$ cat src/rtl/poly_load_pkg.sv
// Shared types and helpers for the polynomial-load sequencer.
package poly_load_pkg;

    localparam int unsigned READ_LAT_MIN = 1;
    localparam int unsigned READ_LAT_MAX = 4;

    typedef enum logic [1:0] {
        ST_IDLE  = 2'd0,
        ST_LOAD  = 2'd1,
        ST_DRAIN = 2'd2,
        ST_DONE  = 2'd3
    } state_e;

    function automatic int unsigned idx_w(input int unsigned n);
        return (n < 2) ? 1 : $clog2(n);
    endfunction

endpackage

$ cat src/rtl/poly_load_valid_pipe.sv
// Fixed-depth {last, valid} delay line matching the BRAM read latency.
module poly_load_valid_pipe #(
    parameter int unsigned DEPTH = 1
) (
    input  logic       clk,
    input  logic       rst_n,
    input  logic [1:0] in_i,
    output logic [1:0] out_o
);

    logic [1:0] pipe_q [DEPTH];

    always_ff @(posedge clk or negedge rst_n) begin
        if (!rst_n) begin
            for (int i = 0; i < DEPTH; i++) begin
                pipe_q[i] <= '0;
            end
        end else begin
            pipe_q[0] <= in_i;
            for (int i = 1; i < DEPTH; i++) begin
                pipe_q[i] <= pipe_q[i-1];
            end
        end
    end

    assign out_o = pipe_q[DEPTH-1];

endmodule

$ cat src/rtl/poly_load_ctrl_multi.sv
// Streams NUM_POLY consecutive polynomials out of a coefficient BRAM
// with read strobes, indices and a latency-aligned data-valid.
module poly_load_ctrl_multi
    import poly_load_pkg::*;
#(
    parameter int unsigned ADDR_W         = 8,
    parameter int unsigned WORDS_PER_POLY = 16,
    parameter int unsigned NUM_POLY       = 4,
    parameter int unsigned BASE_ADDR      = 0,
    parameter int unsigned READ_LAT       = 1
) (
    input  logic                                clk,
    input  logic                                rst_n,
    input  logic                                start,
    input  logic                                stall,
    output logic [ADDR_W-1:0]                   s_address,
    output logic                                rd_en,
    output logic [idx_w(NUM_POLY)-1:0]          poly_idx,
    output logic [idx_w(WORDS_PER_POLY)-1:0]    word_idx,
    output logic                                data_valid,
    output logic                                last_word,
    output logic                                busy,
    output logic                                poly_load_done
);

    localparam int unsigned PW = idx_w(NUM_POLY);
    localparam int unsigned WW = idx_w(WORDS_PER_POLY);
    localparam longint SPAN =
        longint'(BASE_ADDR) + longint'(NUM_POLY) * longint'(WORDS_PER_POLY);

    if (WORDS_PER_POLY < 2) begin : g_bad_words
        $error("WORDS_PER_POLY must be at least 2");
    end
    if (NUM_POLY < 1) begin : g_bad_polys
        $error("NUM_POLY must be at least 1");
    end
    if (READ_LAT < READ_LAT_MIN || READ_LAT > READ_LAT_MAX) begin : g_bad_lat
        $error("READ_LAT out of range");
    end
    if (SPAN > (longint'(1) << ADDR_W)) begin : g_bad_span
        $error("burst does not fit in the BRAM address space");
    end

    state_e          state_q, state_d;
    logic [WW-1:0]   word_q, word_d;
    logic [PW-1:0]   poly_q, poly_d;
    logic [ADDR_W-1:0] addr_q, addr_d;
    logic [2:0]      drain_q, drain_d;
    logic            word_last, poly_last;
    logic [1:0]      pipe_out;

    assign word_last = (word_q == WW'(WORDS_PER_POLY - 1));
    assign poly_last = (poly_q == PW'(NUM_POLY - 1));

    always_comb begin
        state_d = state_q;
        word_d  = word_q;
        poly_d  = poly_q;
        addr_d  = addr_q;
        drain_d = drain_q;
        rd_en   = (state_q == ST_LOAD) && !stall;
        unique case (state_q)
            ST_IDLE, ST_DONE: begin
                if (start) begin
                    state_d = ST_LOAD;
                    word_d  = '0;
                    poly_d  = '0;
                    addr_d  = ADDR_W'(BASE_ADDR);
                end
            end
            ST_LOAD: begin
                if (rd_en) begin
                    // Indices freeze on the final word so they stay readable.
                    if (word_last && poly_last) begin
                        state_d = ST_DRAIN;
                        drain_d = 3'(READ_LAT - 1);
                    end else begin
                        addr_d = addr_q + ADDR_W'(1);
                        if (word_last) begin
                            word_d = '0;
                            poly_d = poly_q + PW'(1);
                        end else begin
                            word_d = word_q + WW'(1);
                        end
                    end
                end
            end
            ST_DRAIN: begin
                if (drain_q == '0) begin
                    state_d = ST_DONE;
                end else begin
                    drain_d = drain_q - 3'(1);
                end
            end
            default: ;
        endcase
    end

    always_ff @(posedge clk or negedge rst_n) begin
        if (!rst_n) begin
            state_q <= ST_IDLE;
            word_q  <= '0;
            poly_q  <= '0;
            addr_q  <= ADDR_W'(BASE_ADDR);
            drain_q <= '0;
        end else begin
            state_q <= state_d;
            word_q  <= word_d;
            poly_q  <= poly_d;
            addr_q  <= addr_d;
            drain_q <= drain_d;
        end
    end

    poly_load_valid_pipe #(
        .DEPTH (READ_LAT)
    ) u_valid_pipe (
        .clk   (clk),
        .rst_n (rst_n),
        .in_i  ({rd_en && word_last, rd_en}),
        .out_o (pipe_out)
    );

    assign s_address      = addr_q;
    assign poly_idx       = poly_q;
    assign word_idx       = word_q;
    assign data_valid     = pipe_out[0];
    assign last_word      = pipe_out[1];
    assign busy           = (state_q == ST_LOAD) || (state_q == ST_DRAIN);
    assign poly_load_done = (state_q == ST_DONE);

endmodule

$ cat config.mk
export PLATFORM = ihp-sg13g2
export DESIGN_NAME = poly_load_ctrl_multi
export DESIGN_NICKNAME = d
export VERILOG_FILES = /design/src/rtl/poly_load_pkg.sv /design/src/rtl/poly_load_valid_pipe.sv /design/src/rtl/poly_load_ctrl_multi.sv
export SDC_FILE = /design/constraint.sdc
export NUM_CORES = 1
export LEC_CHECK = 0
export BUFFER_PORTS_ARGS = -buffer_cell sg13g2_buf_2
export CAP_MARGIN = 15
export CORE_MARGIN = 20
export CORE_UTILIZATION = 50
export DETAILED_ROUTE_END_ITERATION = 8
export PLACE_DENSITY_LB_ADDON = 0.15
export SLEW_MARGIN = 20
export SYNTH_ARGS = -nofsm -noshare
export SYNTH_HDL_FRONTEND = slang
export SYNTH_SLANG_ARGS = --single-unit
$ cat constraint.sdc
create_clock -name clk -period 1.47 [get_ports clk]
set_input_delay 0.294 -clock clk [delete_from_list [all_inputs] [get_ports clk]]
set_output_delay 0.294 -clock clk [all_outputs]
set_load 0.05 [all_outputs]
# Word level (Yosys, flattened, before mapping)
# Cells that the tools add are included.
[classes]
mux = 23
eq_ne = 12
addsub = 4
n_reduce_logical = 14
[ops]
columns = ["cell", "n"]
rows = [
  ["8-bit 2-to-1 mux", 3],
  ["2-bit 2-to-1 mux", 8],
  ["4-bit 2-to-1 mux", 4],
  ["8-bit case mux with 2 select lines", 1],
  ["2-bit inequality test (second input constant)", 7],
  ["4-bit AND reduction", 3],
  ["3-bit 2-to-1 mux", 3],
  ["8-bit by 1-bit adder with 8-bit output (second input constant)", 1],
  ["4-bit case mux with 2 select lines", 1],
  ["2-bit equality test (second input constant)", 3],
  ["2-bit case mux with 3 select lines", 1],
  ["3-bit case mux with 2 select lines", 1],
  ["5-bit AND reduction", 1],
  ["4-bit by 1-bit adder with 4-bit output (second input constant)", 1],
  ["4-bit equality test (second input constant)", 1],
  ["2-bit case mux with 2 select lines", 1],
  ["2-bit nonzero test", 2],
  ["1-bit logical AND", 3],
  ["3-bit zero test", 1],
  ["3-bit by 1-bit subtractor with 3-bit output (second input constant)", 1],
  ["2-bit by 1-bit adder with 2-bit output (second input constant)", 1],
  ["2-bit by 1-bit equality test with 1-bit output (second input constant)", 1],
  ["2-bit zero test", 1],
  ["2-bit OR reduction", 1],
  ["other kinds (2)", 2],
]
[word_totals]
out_inout_bits = 19
word_cells = 59
regBits = 21

# Depth between registers and ports, before layout
# Gate-level depths: netlist of the first run.
[logic_depth]
word_depth = 5
depth_mapped = 5
mapped_depth_nobuf = 4

# Cells and area by module
# From an unflattened synthesis of the first run, not the netlist that was laid out.
[hier_totals]
cells_unflattened = 113
hier_area_um2 = 1932.3
[by_module_without_submodules]
columns = ["mod", "cells_each", "area_per_inst_um2", "n_inst", "seq_area_each_um2"]
rows = [
  ["poly_load_ctrl_multi", 111, 1834.3, 1, 930.8],
  ["poly_load_valid_pipe", 2, 98.0, 1, 98.0],
]

# Least setup slack after synthesis of the first run
# No wires, ideal clock.
[synth_timing]
path_type = "register -> register"
start = "register state_q[1]"
end = "register drain_q[2]"
synth_period_minus_slack_ns = 1.216
path_stages_with_launch = 5
path_slack_ns = 0.254
t_required_ns = 1.346
t_arrival_ns = 1.093
n_path_buf = 0
setup_ns = 0.124
path_cell_list = "dfrbpq_1 > nand2b_1 > nor2_1 > a21o_1 > a21oi_1"
[synth_between]
elab_chain_len = 4
elab_cells_between_ends = 9
classes_between = "eq/ne: 5; mux: 1; reduce/logical: 3"
[synth_rtl]
columns = ["element", "line_no", "source"]
rows = [
  ["start: declaration", "poly_load_ctrl_multi.sv:44", "state_e state_q, state_d;"],
  ["start signal: assignment", "poly_load_ctrl_multi.sv:107", "state_q <= state_d;"],
  ["2-bit by 1-bit equality test with 1-bit output", "poly_load_ctrl_multi.sv:61", "rd_en = (state_q == ST_LOAD) && !stall;"],
  ["1-bit logical AND", "poly_load_ctrl_multi.sv:61", ""],
  ["via rd_en", "poly_load_ctrl_multi.sv:17", "output logic rd_en,"],
  ["2-bit inequality test (no source line)", "n/a", ""],
  ["4-bit AND reduction (no source line)", "n/a", ""],
  ["end signal: assignment", "poly_load_ctrl_multi.sv:111", "drain_q <= drain_d;"],
  ["end: declaration", "poly_load_ctrl_multi.sv:48", "logic [2:0] drain_q, drain_d;"],
]
# The timed path passes the listed nets, and every way through them passes these cells.
# A chain may end at the register's enable or synchronous reset.

# Worst setup path in the final report of the first run
[layout_timing]
start = "register state_q[1]"
end = "register addr_q[4] (netlist: s_address[4])"
[layout_between]
elab_chain_len = 4
elab_cells_between_ends = 11
classes_between = "eq/ne: 5; mux: 1; reduce/logical: 5"
[layout_rtl]
columns = ["element", "line_no", "source"]
rows = [
  ["2-bit equality test, or another cell as far along", "poly_load_ctrl_multi.sv:62", "unique case (state_q)"],
  ["2-bit OR reduction or 1-bit logical AND (tied branches)", "poly_load_ctrl_multi.sv:62, poly_load_ctrl_multi.sv:61", ""],
  ["2-bit inequality test (no source line) or 2-bit nonzero test (tied branches)", "n/a", ""],
  ["4-bit AND reduction (no source line)", "n/a", ""],
  ["end signal: assignment", "poly_load_ctrl_multi.sv:104", "addr_q <= ADDR_W'(BASE_ADDR);"],
  ["end signal: assignment", "poly_load_ctrl_multi.sv:110", "addr_q <= addr_d;"],
  ["end: declaration", "poly_load_ctrl_multi.sv:47", "logic [ADDR_W-1:0] addr_q, addr_d;"],
]
# Parallel ways exist; a longest one is shown, timed or not.

==> metrics.md, run 1 <==
| Metric | Value |
|---|---|
| Yosys warnings | `1` |
| Max-fanout violation count | `0` |
| Worst-Skew Late Latency | `0.20 ns` |
| Fmax | `0.7626 GHz` |
| Critical Path AT | `about 1.4 ns` |
| Total number of vias | `903` |
| Core box area | `3832 um^2` |
| TritonRoute pass-1 iters | `4` |
| Htree depth | `2` |
| Post-route minimum period | `approximately 1.3 ns` |
| Hold EP | `u_valid_pipe.out_o[1]` |
| Starting density of the core | `0.5279` |
| Post-synthesis cell area | `2023 um^2` |
| Final Skew | `about 0.0045 ns` |
| Setup TNS | `0 ns` |
| CTS resizes | `0` |
| GR Util All Layers | `0.04736` |
| Share of cells above drive strength 1 | `0.1847` |
| N_taps | `0` |
| Cells after Synth | `around 120` |
| PwrDens | `slightly below 800 nW/um^2` |
| Register area share after synthesis | `0.5085` |
| CTS Buf Count | `5` |
| Least-Margin Pin Slew | `between 0.3 and 0.4 ns` |
| I/O pin count | `23` |
| Starting DRC count in detailed routing | `roughly 110` |
| Metal3 routed WL | `approximately 1.5 mm` |
| P_leak | `106.0 nW` |
| Die H | `slightly above 100 um` |
| Routed Antenna Nets | `0` |
| Avg WL per Cell | `22.02 um` |
| # nets final | `160` |
| Post-synthesis net count | `127` |
| Worst r2r src | `state_q[1]` |
| Endpoint class of the critical path | `flop` |
| Top-area cell type share of the netlist area | `0.5085` |
| Residual DRC count | `0` |
| Final Slew Violations | `0` |
| Area contributors post-synth | `dfrbpq_1, mux2_1, nor2_1` |
| Initial antenna violation count | `0` |
| Required @ worst endpoint | `between 1.5 and 2 ns` |
| Layout filler cell count | `around 220` |
| Max-cap viol count | `0` |
| Synth area leader | `dfrbpq_1` |
| Clock transition at path regs | `about 0.060 ns` |
| Clock sink count | `21` |
| Final setup fails | `0` |
| First-pass GRT wire length | `approximately 5.5 mm` |
| Hold depth | `2` |
| Peak supply drop | `approximately 5.3 mV` |
| WL Metal4 | `~53 um` |
| Critical R2R Capture | `s_address[4]` |
| DIE AREA | `between 10000 and 15000 um^2` |
| Antenna Cells | `0` |
| CTS tree | `done` |
| Dpl cells | `approximately 150` |
| Layout overhead on the synthesized area | `13.18%` |
| Non-filler instance count after layout | `roughly 160` |
| Most common cell after layout, fill and taps aside | `buf_2` |
| Hold_buf cts | `0` |
| Port bufs | `22` |
| Fin crit share | `0.8921` |
| Remaining global-route overflow | `0` |
| Post-Route WL | `~3.5 mm` |
| Pin count of the biggest net entering global routing | `9` |
| Gpl congestion | `between 0.5 and 0.6` |
| Slew margin rel. | `0.8796` |
| Vias in the first global route | `between 900 and 1000` |
| WL Metal2 | `about 1.9 mm` |
| Prevailing post-synth register cell | `dfrbpq_1` |
| Worst R2R Setup Slack | `roughly 0.16 ns` |
| Hold_sp | `stall` |
| Max clock buf depth | `2` |
| Die width | `about 100 um` |
| Hold Crit Class | `input pin to flop` |
| Synth cell types | `25` |
| RSZ-0062 raised after global routing | `no` |
| Most frequent cells in the layout | `buf_2, dfrbpq_1, nor2_1` |
| Total setup buffers inserted after CTS | `0` |
| Number of synthesized register bits | `21` |
| Number of hold violations in the final report | `0` |
| Setup crit start kind | `flop` |
| HPWL after DPL | `between 2 and 3 mm` |
| Vias per cell | `~5.8` |
| Crit Path Category | `flop to flop` |
| Cell depth of the worst flop-to-flop path | `5` |
| Syn Area/Cell | `approximately 16 um^2` |
| Crit-path max FO | `8` |
| Row count | `16` |
| Status | `finished clean` |
| Root Driver | `buf_2` |
## cell usage after synthesis, drive strengths merged, types with 3 or more instances
library cell / count
and2: 10
nand2b: 3
a21oi: 8
nand2: 7
buf: 3
o21ai: 4
mux2: 10
dfrbpq: 21
nor2: 19
inv: 12
a22oi: 3
nor3: 9
## critical path, stage by stage (launching register included)
cell and delay, ns:
dfrbpq_1 0.26, xnor2_1 0.19, a22oi_1 0.24, buf_1 0.17
nor3_1 0.15, mux2_1 0.18
## per-stage QoR
stage / cell area, um^2 / setup slack, ns / total power, mW / hold slack (ns) / util
2_1_floorplan: 2023 / 0.2537 / 1.451 / 0.2485 / -
3_3_place_gp: 2228 / 0.2539 / 1.609 / 0.2669 / 0.5814
3_5_place_dp: 2228 / 0.1787 / 1.624 / 0.2754 / 0.5814
4_1_cts: 2290 / 0.1760 / 1.814 / 0.2770 / 0.5975
5_1_grt: 2290 / 0.06917 / 1.883 / 0.2656 / 0.5975
6_report: 2290 / 0.1587 / 1.797 / 0.2844 / 0.5975
## registers in the layout (all words and copies together) (netlist names)
name / flops
drain_q: 3
word_idx: 4
poly_idx: 2
u_valid_pipe.out_o: 2
s_address: 8
state_q: 2
## worst max-delay path by stage
| stage | from | endpoint | slack [ns] | depth (start not counted) |
|---|---|---|---|---|
| after global routing | state_q[1] | s_address[3] | 0.07 | 5 |
| after global placement | state_q[1] | s_address[5] | 0.25 | 5 |
| after detailed placement | state_q[0] | s_address[4] | 0.18 | 5 |
| final | state_q[1] | s_address[4] | 0.16 | 5 |
| after CTS | state_q[1] | s_address[4] | 0.18 | 5 |
| after floorplan | state_q[1] | drain_q[2] | 0.25 | 4 |
## final cells by class
type,count,area [um^2],area share
clock buffer,5,45.36,0.01981
inverter,12,65.32,0.02853
multi-input combinational,87,883.6,0.3859
timing repair buffer,29,250.4,0.1094
sequential,21,1029,0.4493
clock inverter,3,16.33,0.007132
## routing by layer
metal   vias up  global-route usage  part of all wire
Metal1      496                   -                 -
Metal2      389              0.1214              0.55
Metal3       18             0.07432              0.44
Metal4        0                   0             0.015
Metal5        -                   0                 0
## logic make-up (layout without fill, tap and decap cells)
kind of cell	count (synthesis)	count (layout)	synth area share
flip-flops	21	21	0.5085
XOR/XNOR	1	1	0.007175
buffers and inverters	15	49	0.05471
AO/OA/AOI/OAI	16	16	0.07618
multiplexers	10	10	0.08969
AND/OR/NAND/NOR	60	60	0.2637
## where the power goes
part / internal [mW] / switching, mW
clock: 0.0740 / 0.119
sequential: 0.949 / 0.0943
combinational: 0.193 / 0.367
total: 1.22 / 0.581
Note: power is estimated with default switching activity, not from simulation.
==> run 2: changes to the inputs <==
--- a/config.mk
+++ b/config.mk
@@ -5,6 +5,7 @@
 export SDC_FILE = /design/constraint.sdc
 export NUM_CORES = 1
 export LEC_CHECK = 0
+export ABC_AREA = 1
 export BUFFER_PORTS_ARGS = -buffer_cell sg13g2_buf_2
 export CAP_MARGIN = 15
 export CORE_MARGIN = 20
==> run 2 against run 1 <==
Effect of this change: sequential share of layout area decreased by 0.32 points; hold slack improved by 0.027 ns; via count increased by 11%; critical path type unchanged; critical endpoint is now poly_idx[1]; largest cell class unchanged; highest routed layer unchanged.
==> metrics.md, run 2 <==
| Metric | Value |
|---|---|
| Least-Margin Pin Slew | `roughly 0.23 ns` |
| Fin area | `about 2300 um^2` |
| Share of cells above drive strength 1 | `0.2102` |
| Synth area leader | `dfrbpq_1` |
| Metal3 routed WL | `1.547 mm` |
| WL Metal4 | `48 um` |
| Global Route Metal2 Usage | `0.1273` |
| Hold_sp | `drain_q[2]` |
| Vias per cell | `around 5.7` |
| Post-route minimum period | `between 1 and 1.5 ns` |
| Most frequent cells in the layout | `nand2_1, buf_2, dfrbpq_1` |
| Hold_buf cts | `0` |
| Pin count of the biggest net entering global routing | `9` |
| Setup TNS | `0 ns` |
| Worst-Skew Late Latency | `0.20 ns` |
| GR Util Metal3 | `0.07770` |
| CTS Buf Count | `5` |
| Htree depth | `2` |
| Starting density of the core | `0.5364` |
| Slew margin rel. | `0.9089` |
| Cells after Synth | `around 140` |
| Seq. cell area | `just over 1000 um^2` |
| Area of the multi-input gates | `around 840 um^2` |
| Hold Crit Class | `flop to flop` |
| Setup crit start kind | `flop` |
| Initial antenna violation count | `0` |
| Max-cap viol count | `0` |
| Peak supply drop | `15.37 mV` |
| First-pass GRT wire length | `5.947 mm` |
| Synth top cells by count | `nand2_1, dfrbpq_1, inv_1` |
| Number of hold violations in the final report | `0` |
| Fin crit share | `0.8667` |
| Syn Area/Cell | `14.69 um^2` |
| # nets final | `between 150 and 200` |
| Root Driver | `buf_2` |
| RSZ-0062 raised after global routing | `no` |
| Internal power | `1.292 mW` |
| Total number of vias | `1000` |
| Final setup fails | `0` |
| Residual DRC count | `0` |
| Vias in the first global route | `1015` |
| Clock network power share | `0.095` |
| Prevailing post-synth register cell | `dfrbpq_1` |
| Comb power frac | `0.400` |
| Switch share | `0.3856` |
| Top-count cell post-synth | `nand2_1` |
| Area contributors post-synth | `dfrbpq_1, nand2_1, nand3_1` |
| Antenna Cells | `0` |
| Fmax | `0.7849 GHz` |
| Clock sink count | `21` |
| Crit path launch | `state_q[0]` |
| Crit Path Category | `flop to flop` |
| Overall power | `between 2 and 2.5 mW` |
| CTS resizes | `0` |
| Remaining global-route overflow | `0` |
| Routed Antenna Nets | `0` |
| Metal4 Use GR | `0` |
| HPWL after DPL | `approximately 2.7 mm` |
| Die width | `about 100 um` |
| Port bufs | `22` |
| TritonRoute pass-1 iters | `4` |
| Clock transition at path regs | `0.07 ns` |
| WL Metal2 | `between 1.5 and 2 mm` |
| Avg WL per Cell | `19.50 um` |
| Crit-path max FO | `8` |
| CTS tree | `done` |
| Starting DRC count in detailed routing | `50` |
| GR Util All Layers | `0.04958` |
| Worst r2r src | `state_q[0]` |
| Post-synthesis net count | `146` |
| Number of synthesized register bits | `21` |
| DIE AREA | `about 11000 um^2` |
| Synth cell types | `21` |
| N_taps | `0` |
| Total setup buffers inserted after CTS | `0` |
| Required @ worst endpoint | `1.55 ns` |
| Yosys warnings | `1` |
| Top-area cell type share of the netlist area | `0.4931` |
| Final Slew Violations | `0` |
| Die H | `between 100 and 150 um` |
| Seq pwr share | `0.505` |
| Psw | `0.8110 mW` |
| Max reg flops | `8` |
| Max clock buf depth | `2` |
| Layout overhead on the synthesized area | `10.52%` |
| Critical Path AT | `1.35 ns` |
| Layout filler cell count | `223` |
| Gpl congestion | `0.4949` |
| Row count | `16` |
| Placed instance area | `2244 um^2` |
| Endpoint class of the critical path | `flop` |
| Post-Route WL | `about 3.4 mm` |
| Most common cell after layout, fill and taps aside | `nand2_1` |
| Final Skew | `just under 0.007 ns` |
| Register area share after synthesis | `0.4931` |
| Status | `finished clean` |
| Most used routing layer | `Metal2` |
| Core box area | `about 4000 um^2` |
| P_leak | `about 110 nW` |
| Post-synthesis cell area | `approximately 2100 um^2` |
| PwrDens | `roughly 910 nW/um^2` |
| Max-fanout violation count | `0` |
| I/O pin count | `23` |
## run 2: changes by cell type in the layout (fill, tap and decap cells not counted), sizes merged, moves of 2 or more
cell    change
nand2      +36
a22oi       -2
nor3        -6
and2        -9
nor4        -2
nand3       +9
inv         +8
o21ai       +5
nor2        -7
mux2       -10
nand3b      +3
## run 2: final timing paths
check	end	slack (ns)	depth (start not counted)
max in group asynchronous	state_q[1]	0.85	2
min in group asynchronous	s_address[3]	0.32	1
setup / recovery	poly_idx[1]	0.20	9
hold reg to reg	drain_q[2]	0.31	2
setup reg to reg	poly_idx[1]	0.20	9
hold / removal	drain_q[2]	0.31	2
## run 2: critical path, stage by stage, from the launching register on
cell	delay (ns)
dfrbpq_1	0.23
inv_4	0.04
nor2_2	0.10
buf_1	0.20
nand4_1	0.15
nor2b_2	0.14
buf_1	0.15
nand2_1	0.07
nand2_1	0.05
nand2_1	0.03
## run 2: layout make-up
cell class,instances,area share
Clock inverter,3,0.007081
Timing Repair Buffer,29,0.1086
Inverter,20,0.05429
Clock buffer,5,0.01967
Multi-Input combinational cell,98,0.3643
Sequential cell,21,0.4461
## run 2: cells by family after synthesis
logic type                after synthesis  share of synthesized area
and+or+nand+nor                        78                     0.3070
buffers and inverters                  23                     0.1043
DFF                                    21                     0.4931
AOI/OAI and AO/OA                      19                    0.08868
xor gates and xnor gates                1                   0.006957
## run 2: metal layers
layer | part of all wire | up-vias
Metal5 | 0 | -
Metal4 | 0.014 | 0
Metal3 | 0.45 | 19
Metal2 | 0.53 | 450
Metal1 | - | 531
## run 2: power by group through the flow
| stage | logic [mW] | clock network, mW | registers, mW |
|---|---|---|---|
| 2_1_floorplan | 0.604 | 0 | 1.21 |
| 3_3_place_gp | 0.839 | 0 | 1.07 |
| 3_5_place_dp | 0.843 | 0 | 1.08 |
| 4_1_cts | 0.850 | 0.205 | 1.06 |
| 5_1_grt | 0.935 | 0.229 | 1.08 |
| 6_report | 0.841 | 0.199 | 1.06 |
## run 2: metrics by stage
step | hold slack, ns | setup WS [ns] | std cells | util
floorplan | 0.2753 | 0.3860 | 142 | -
global placement | 0.2887 | 0.2918 | 168 | 0.5770
detailed placement | 0.2941 | 0.2180 | 168 | 0.5770
CTS | 0.3136 | 0.1858 | 176 | 0.5928
global route | 0.3117 | 0.06525 | 176 | 0.5928
finish | 0.3110 | 0.1960 | 176 | 0.5928
==> run 3: changes to the inputs <==
--- a/config.mk
+++ b/config.mk
@@ -12,6 +12,7 @@
 export CORE_UTILIZATION = 50
 export DETAILED_ROUTE_END_ITERATION = 8
 export PLACE_DENSITY_LB_ADDON = 0.15
+export REMOVE_ABC_BUFFERS = 1
 export SLEW_MARGIN = 20
 export SYNTH_ARGS = -nofsm -noshare
 export SYNTH_HDL_FRONTEND = slang
==> constraint.sdc (replaced) <==
create_clock -name clk -period 1.47 [get_ports clk]
set_input_delay 0.147 -clock clk [delete_from_list [all_inputs] [get_ports clk]]
set_output_delay 0.147 -clock clk [all_outputs]
set_load 0.05 [all_outputs]
==> run 3 against run 2 <==
Effect of this change: sequential power about the same; largest cell class unchanged; fmax decreased by 1.5%; critical path depth unchanged; count of clock-buffer cells in the layout unchanged; clock skew increased by 0.0040 ns; die area unchanged; combinational power increased by 1%; sequential share of layout area decreased by 0.14 points; register-to-register slack got worse by 0.02 ns.
==> metrics.md, run 3 (synthesized netlist as in run 2, its figures left out) <==
| Metric | Value |
|---|---|
| Status | `finished clean` |
| Peak supply drop | `a little under 20 mV` |
| CTS resizes | `0` |
| Psw | `0.8241 mW` |
| Layout overhead on the synthesized area | `10.87%` |
| Switch share | `0.3894` |
| Seq pwr share | `0.501` |
| Worst path top cell family by delay | `simple AND/OR/NAND/NOR gates` |
| PwrDens | `slightly above 900 nW/um^2` |
| Fmax | `roughly 0.77 GHz` |
| Post-Route WL | `3.618 mm` |
| Clock transition at path regs | `0.07 ns` |
| Avg WL per Cell | `a little over 20 um` |
| Crit Path Category | `flop to flop` |
| Remaining global-route overflow | `0` |
| RSZ-0062 raised after global routing | `no` |
| Max-cap viol count | `0` |
| Die H | `104.6 um` |
| Critical R2R Capture | `s_address[3]` |
| Total number of vias | `between 900 and 1000` |
| Number of hold violations in the final report | `0` |
| Critical-path top delay cell | `dfrbpq_1` |
| Final Skew | `about 0.011 ns` |
| Required @ worst endpoint | `1.56 ns` |
| Final setup fails | `0` |
| Htree depth | `2` |
| Initial antenna violation count | `0` |
| Least-Margin Pin Slew | `roughly 0.23 ns` |
| Vias per cell | `about 5.6` |
| Max reg flops | `8` |
| Share of cells above drive strength 1 | `0.2090` |
| Row count | `16` |
| Routed Antenna Nets | `0` |
| Layout filler cell count | `219` |
| Vias in the first global route | `986` |
| Placed instance area | `2252 um^2` |
| TritonRoute pass-1 iters | `4` |
| DIE AREA | `about 11000 um^2` |
| Starting density of the core | `0.5364` |
| Max clock buf depth | `2` |
| CP bufs+invs | `3` |
| Most used cell, CP | `inv_4` |
| Core box area | `3890 um^2` |
| Pin count of the biggest net entering global routing | `9` |
| Endpoint class of the critical path | `flop` |
| Fin area | `around 2300 um^2` |
| Internal power | `1.292 mW` |
| Final Slew Violations | `0` |
| Worst R2R Setup Slack | `approximately 0.18 ns` |
| Crit path launch | `state_q[0]` |
| CP max stage delay | `about 0.24 ns` |
| GR Util All Layers | `0.04948` |
| First-pass GRT wire length | `5.839 mm` |
| Root Driver | `buf_2` |
| Residual DRC count | `0` |
| Most common cell after layout, fill and taps aside | `nand2_1` |
| CTS tree | `done` |
| P_leak | `107.2 nW` |
| Max-fanout violation count | `0` |
| Comb power frac | `0.402` |
| Hold_buf cts | `0` |
| Die width | `approximately 100 um` |
| N_taps | `0` |
| Cell depth of the worst flop-to-flop path | `9` |
| Fin crit share | `0.8800` |
| Total setup buffers inserted after CTS | `0` |
| Post-route minimum period | `about 1.3 ns` |
| CTS Buf Count | `5` |
| I/O pin count | `23` |
| Crit-path max FO | `8` |
| Starting DRC count in detailed routing | `a little over 70` |
| Most frequent cells in the layout | `nand2_1, buf_2, dfrbpq_1` |
| Critical-path cell list | `inv_4 > nor2_2 > inv_4 > nand2_2 > nand3_1 > nor2b_2 > buf_1 > nand3b_1 > nand2_1` |
| Worst r2r src | `state_q[0]` |
| Worst-Skew Late Latency | `0.20 ns` |
| Slew margin rel. | `0.9071` |
| Setup TNS | `0 ns` |
| Setup crit start kind | `flop` |
| Antenna Cells | `0` |
| HPWL after DPL | `about 2.9 mm` |
| Hold Crit Class | `input pin to async pin` |
| Clock sink count | `21` |
| Port bufs | `22` |
| Critical Path AT | `~1.4 ns` |
| # nets final | `180` |
| Gpl congestion | `0.5074` |
| Clock network power share | `0.097` |
==> run 3: cell count changes in the layout (fill, tap and decap cells not counted), sizes merged <==
cell  previous run  this run
buf             34        35
==> run 3: through the flow <==
step	hold slack (ns)	cells	power [mW]	setup slack (ns)	utilization
2_1_floorplan	0.2440	139	1.664	0.2728	-
3_3_place_gp	0.2862	169	1.914	0.2401	0.5788
3_5_place_dp	0.2956	169	1.930	0.1863	0.5788
4_1_cts	0.1171	177	2.131	0.1729	0.5947
5_1_grt	0.1127	177	2.235	0.04637	0.5947
6_report	0.1254	177	2.116	0.1764	0.5947
==> run 3: worst max path at each step <==
stage	endpoint	slack [ns]	cells after the start
floorplan	poly_idx[0]	0.27	9
global placement	s_address[4]	0.24	9
detailed placement	s_address[3]	0.19	9
CTS	s_address[7]	0.17	9
global route	s_address[3]	0.05	9
finish	s_address[3]	0.18	9
==> run 3: cell type report <==
cell class	instances	area (um^2)	share of cell area
flip-flops and latches	21	1029	0.4447
inverters	20	125.2	0.05412
repair buffers	30	257.6	0.1114
clock buffers	5	45.36	0.01961
clock inverters	3	16.33	0.007059
multi-input cells	98	840.1	0.3631
==> run 3: layer usage <==
layer   up-vias  wire length, um  track usage
Metal5        -                3            0
Metal4        4               77            0
Metal3       17             1697      0.08104
Metal2      433             1840       0.1223
Metal1      535                -            -
==> run 3: power by group through the flow <==
stage | logic [mW] | clock network [mW] | registers (mW)
after global routing | 0.931 | 0.230 | 1.07
final | 0.850 | 0.205 | 1.06
after floorplan | 0.453 | 0 | 1.21
after detailed placement | 0.851 | 0 | 1.08
after CTS | 0.857 | 0.213 | 1.06
after global placement | 0.840 | 0 | 1.07
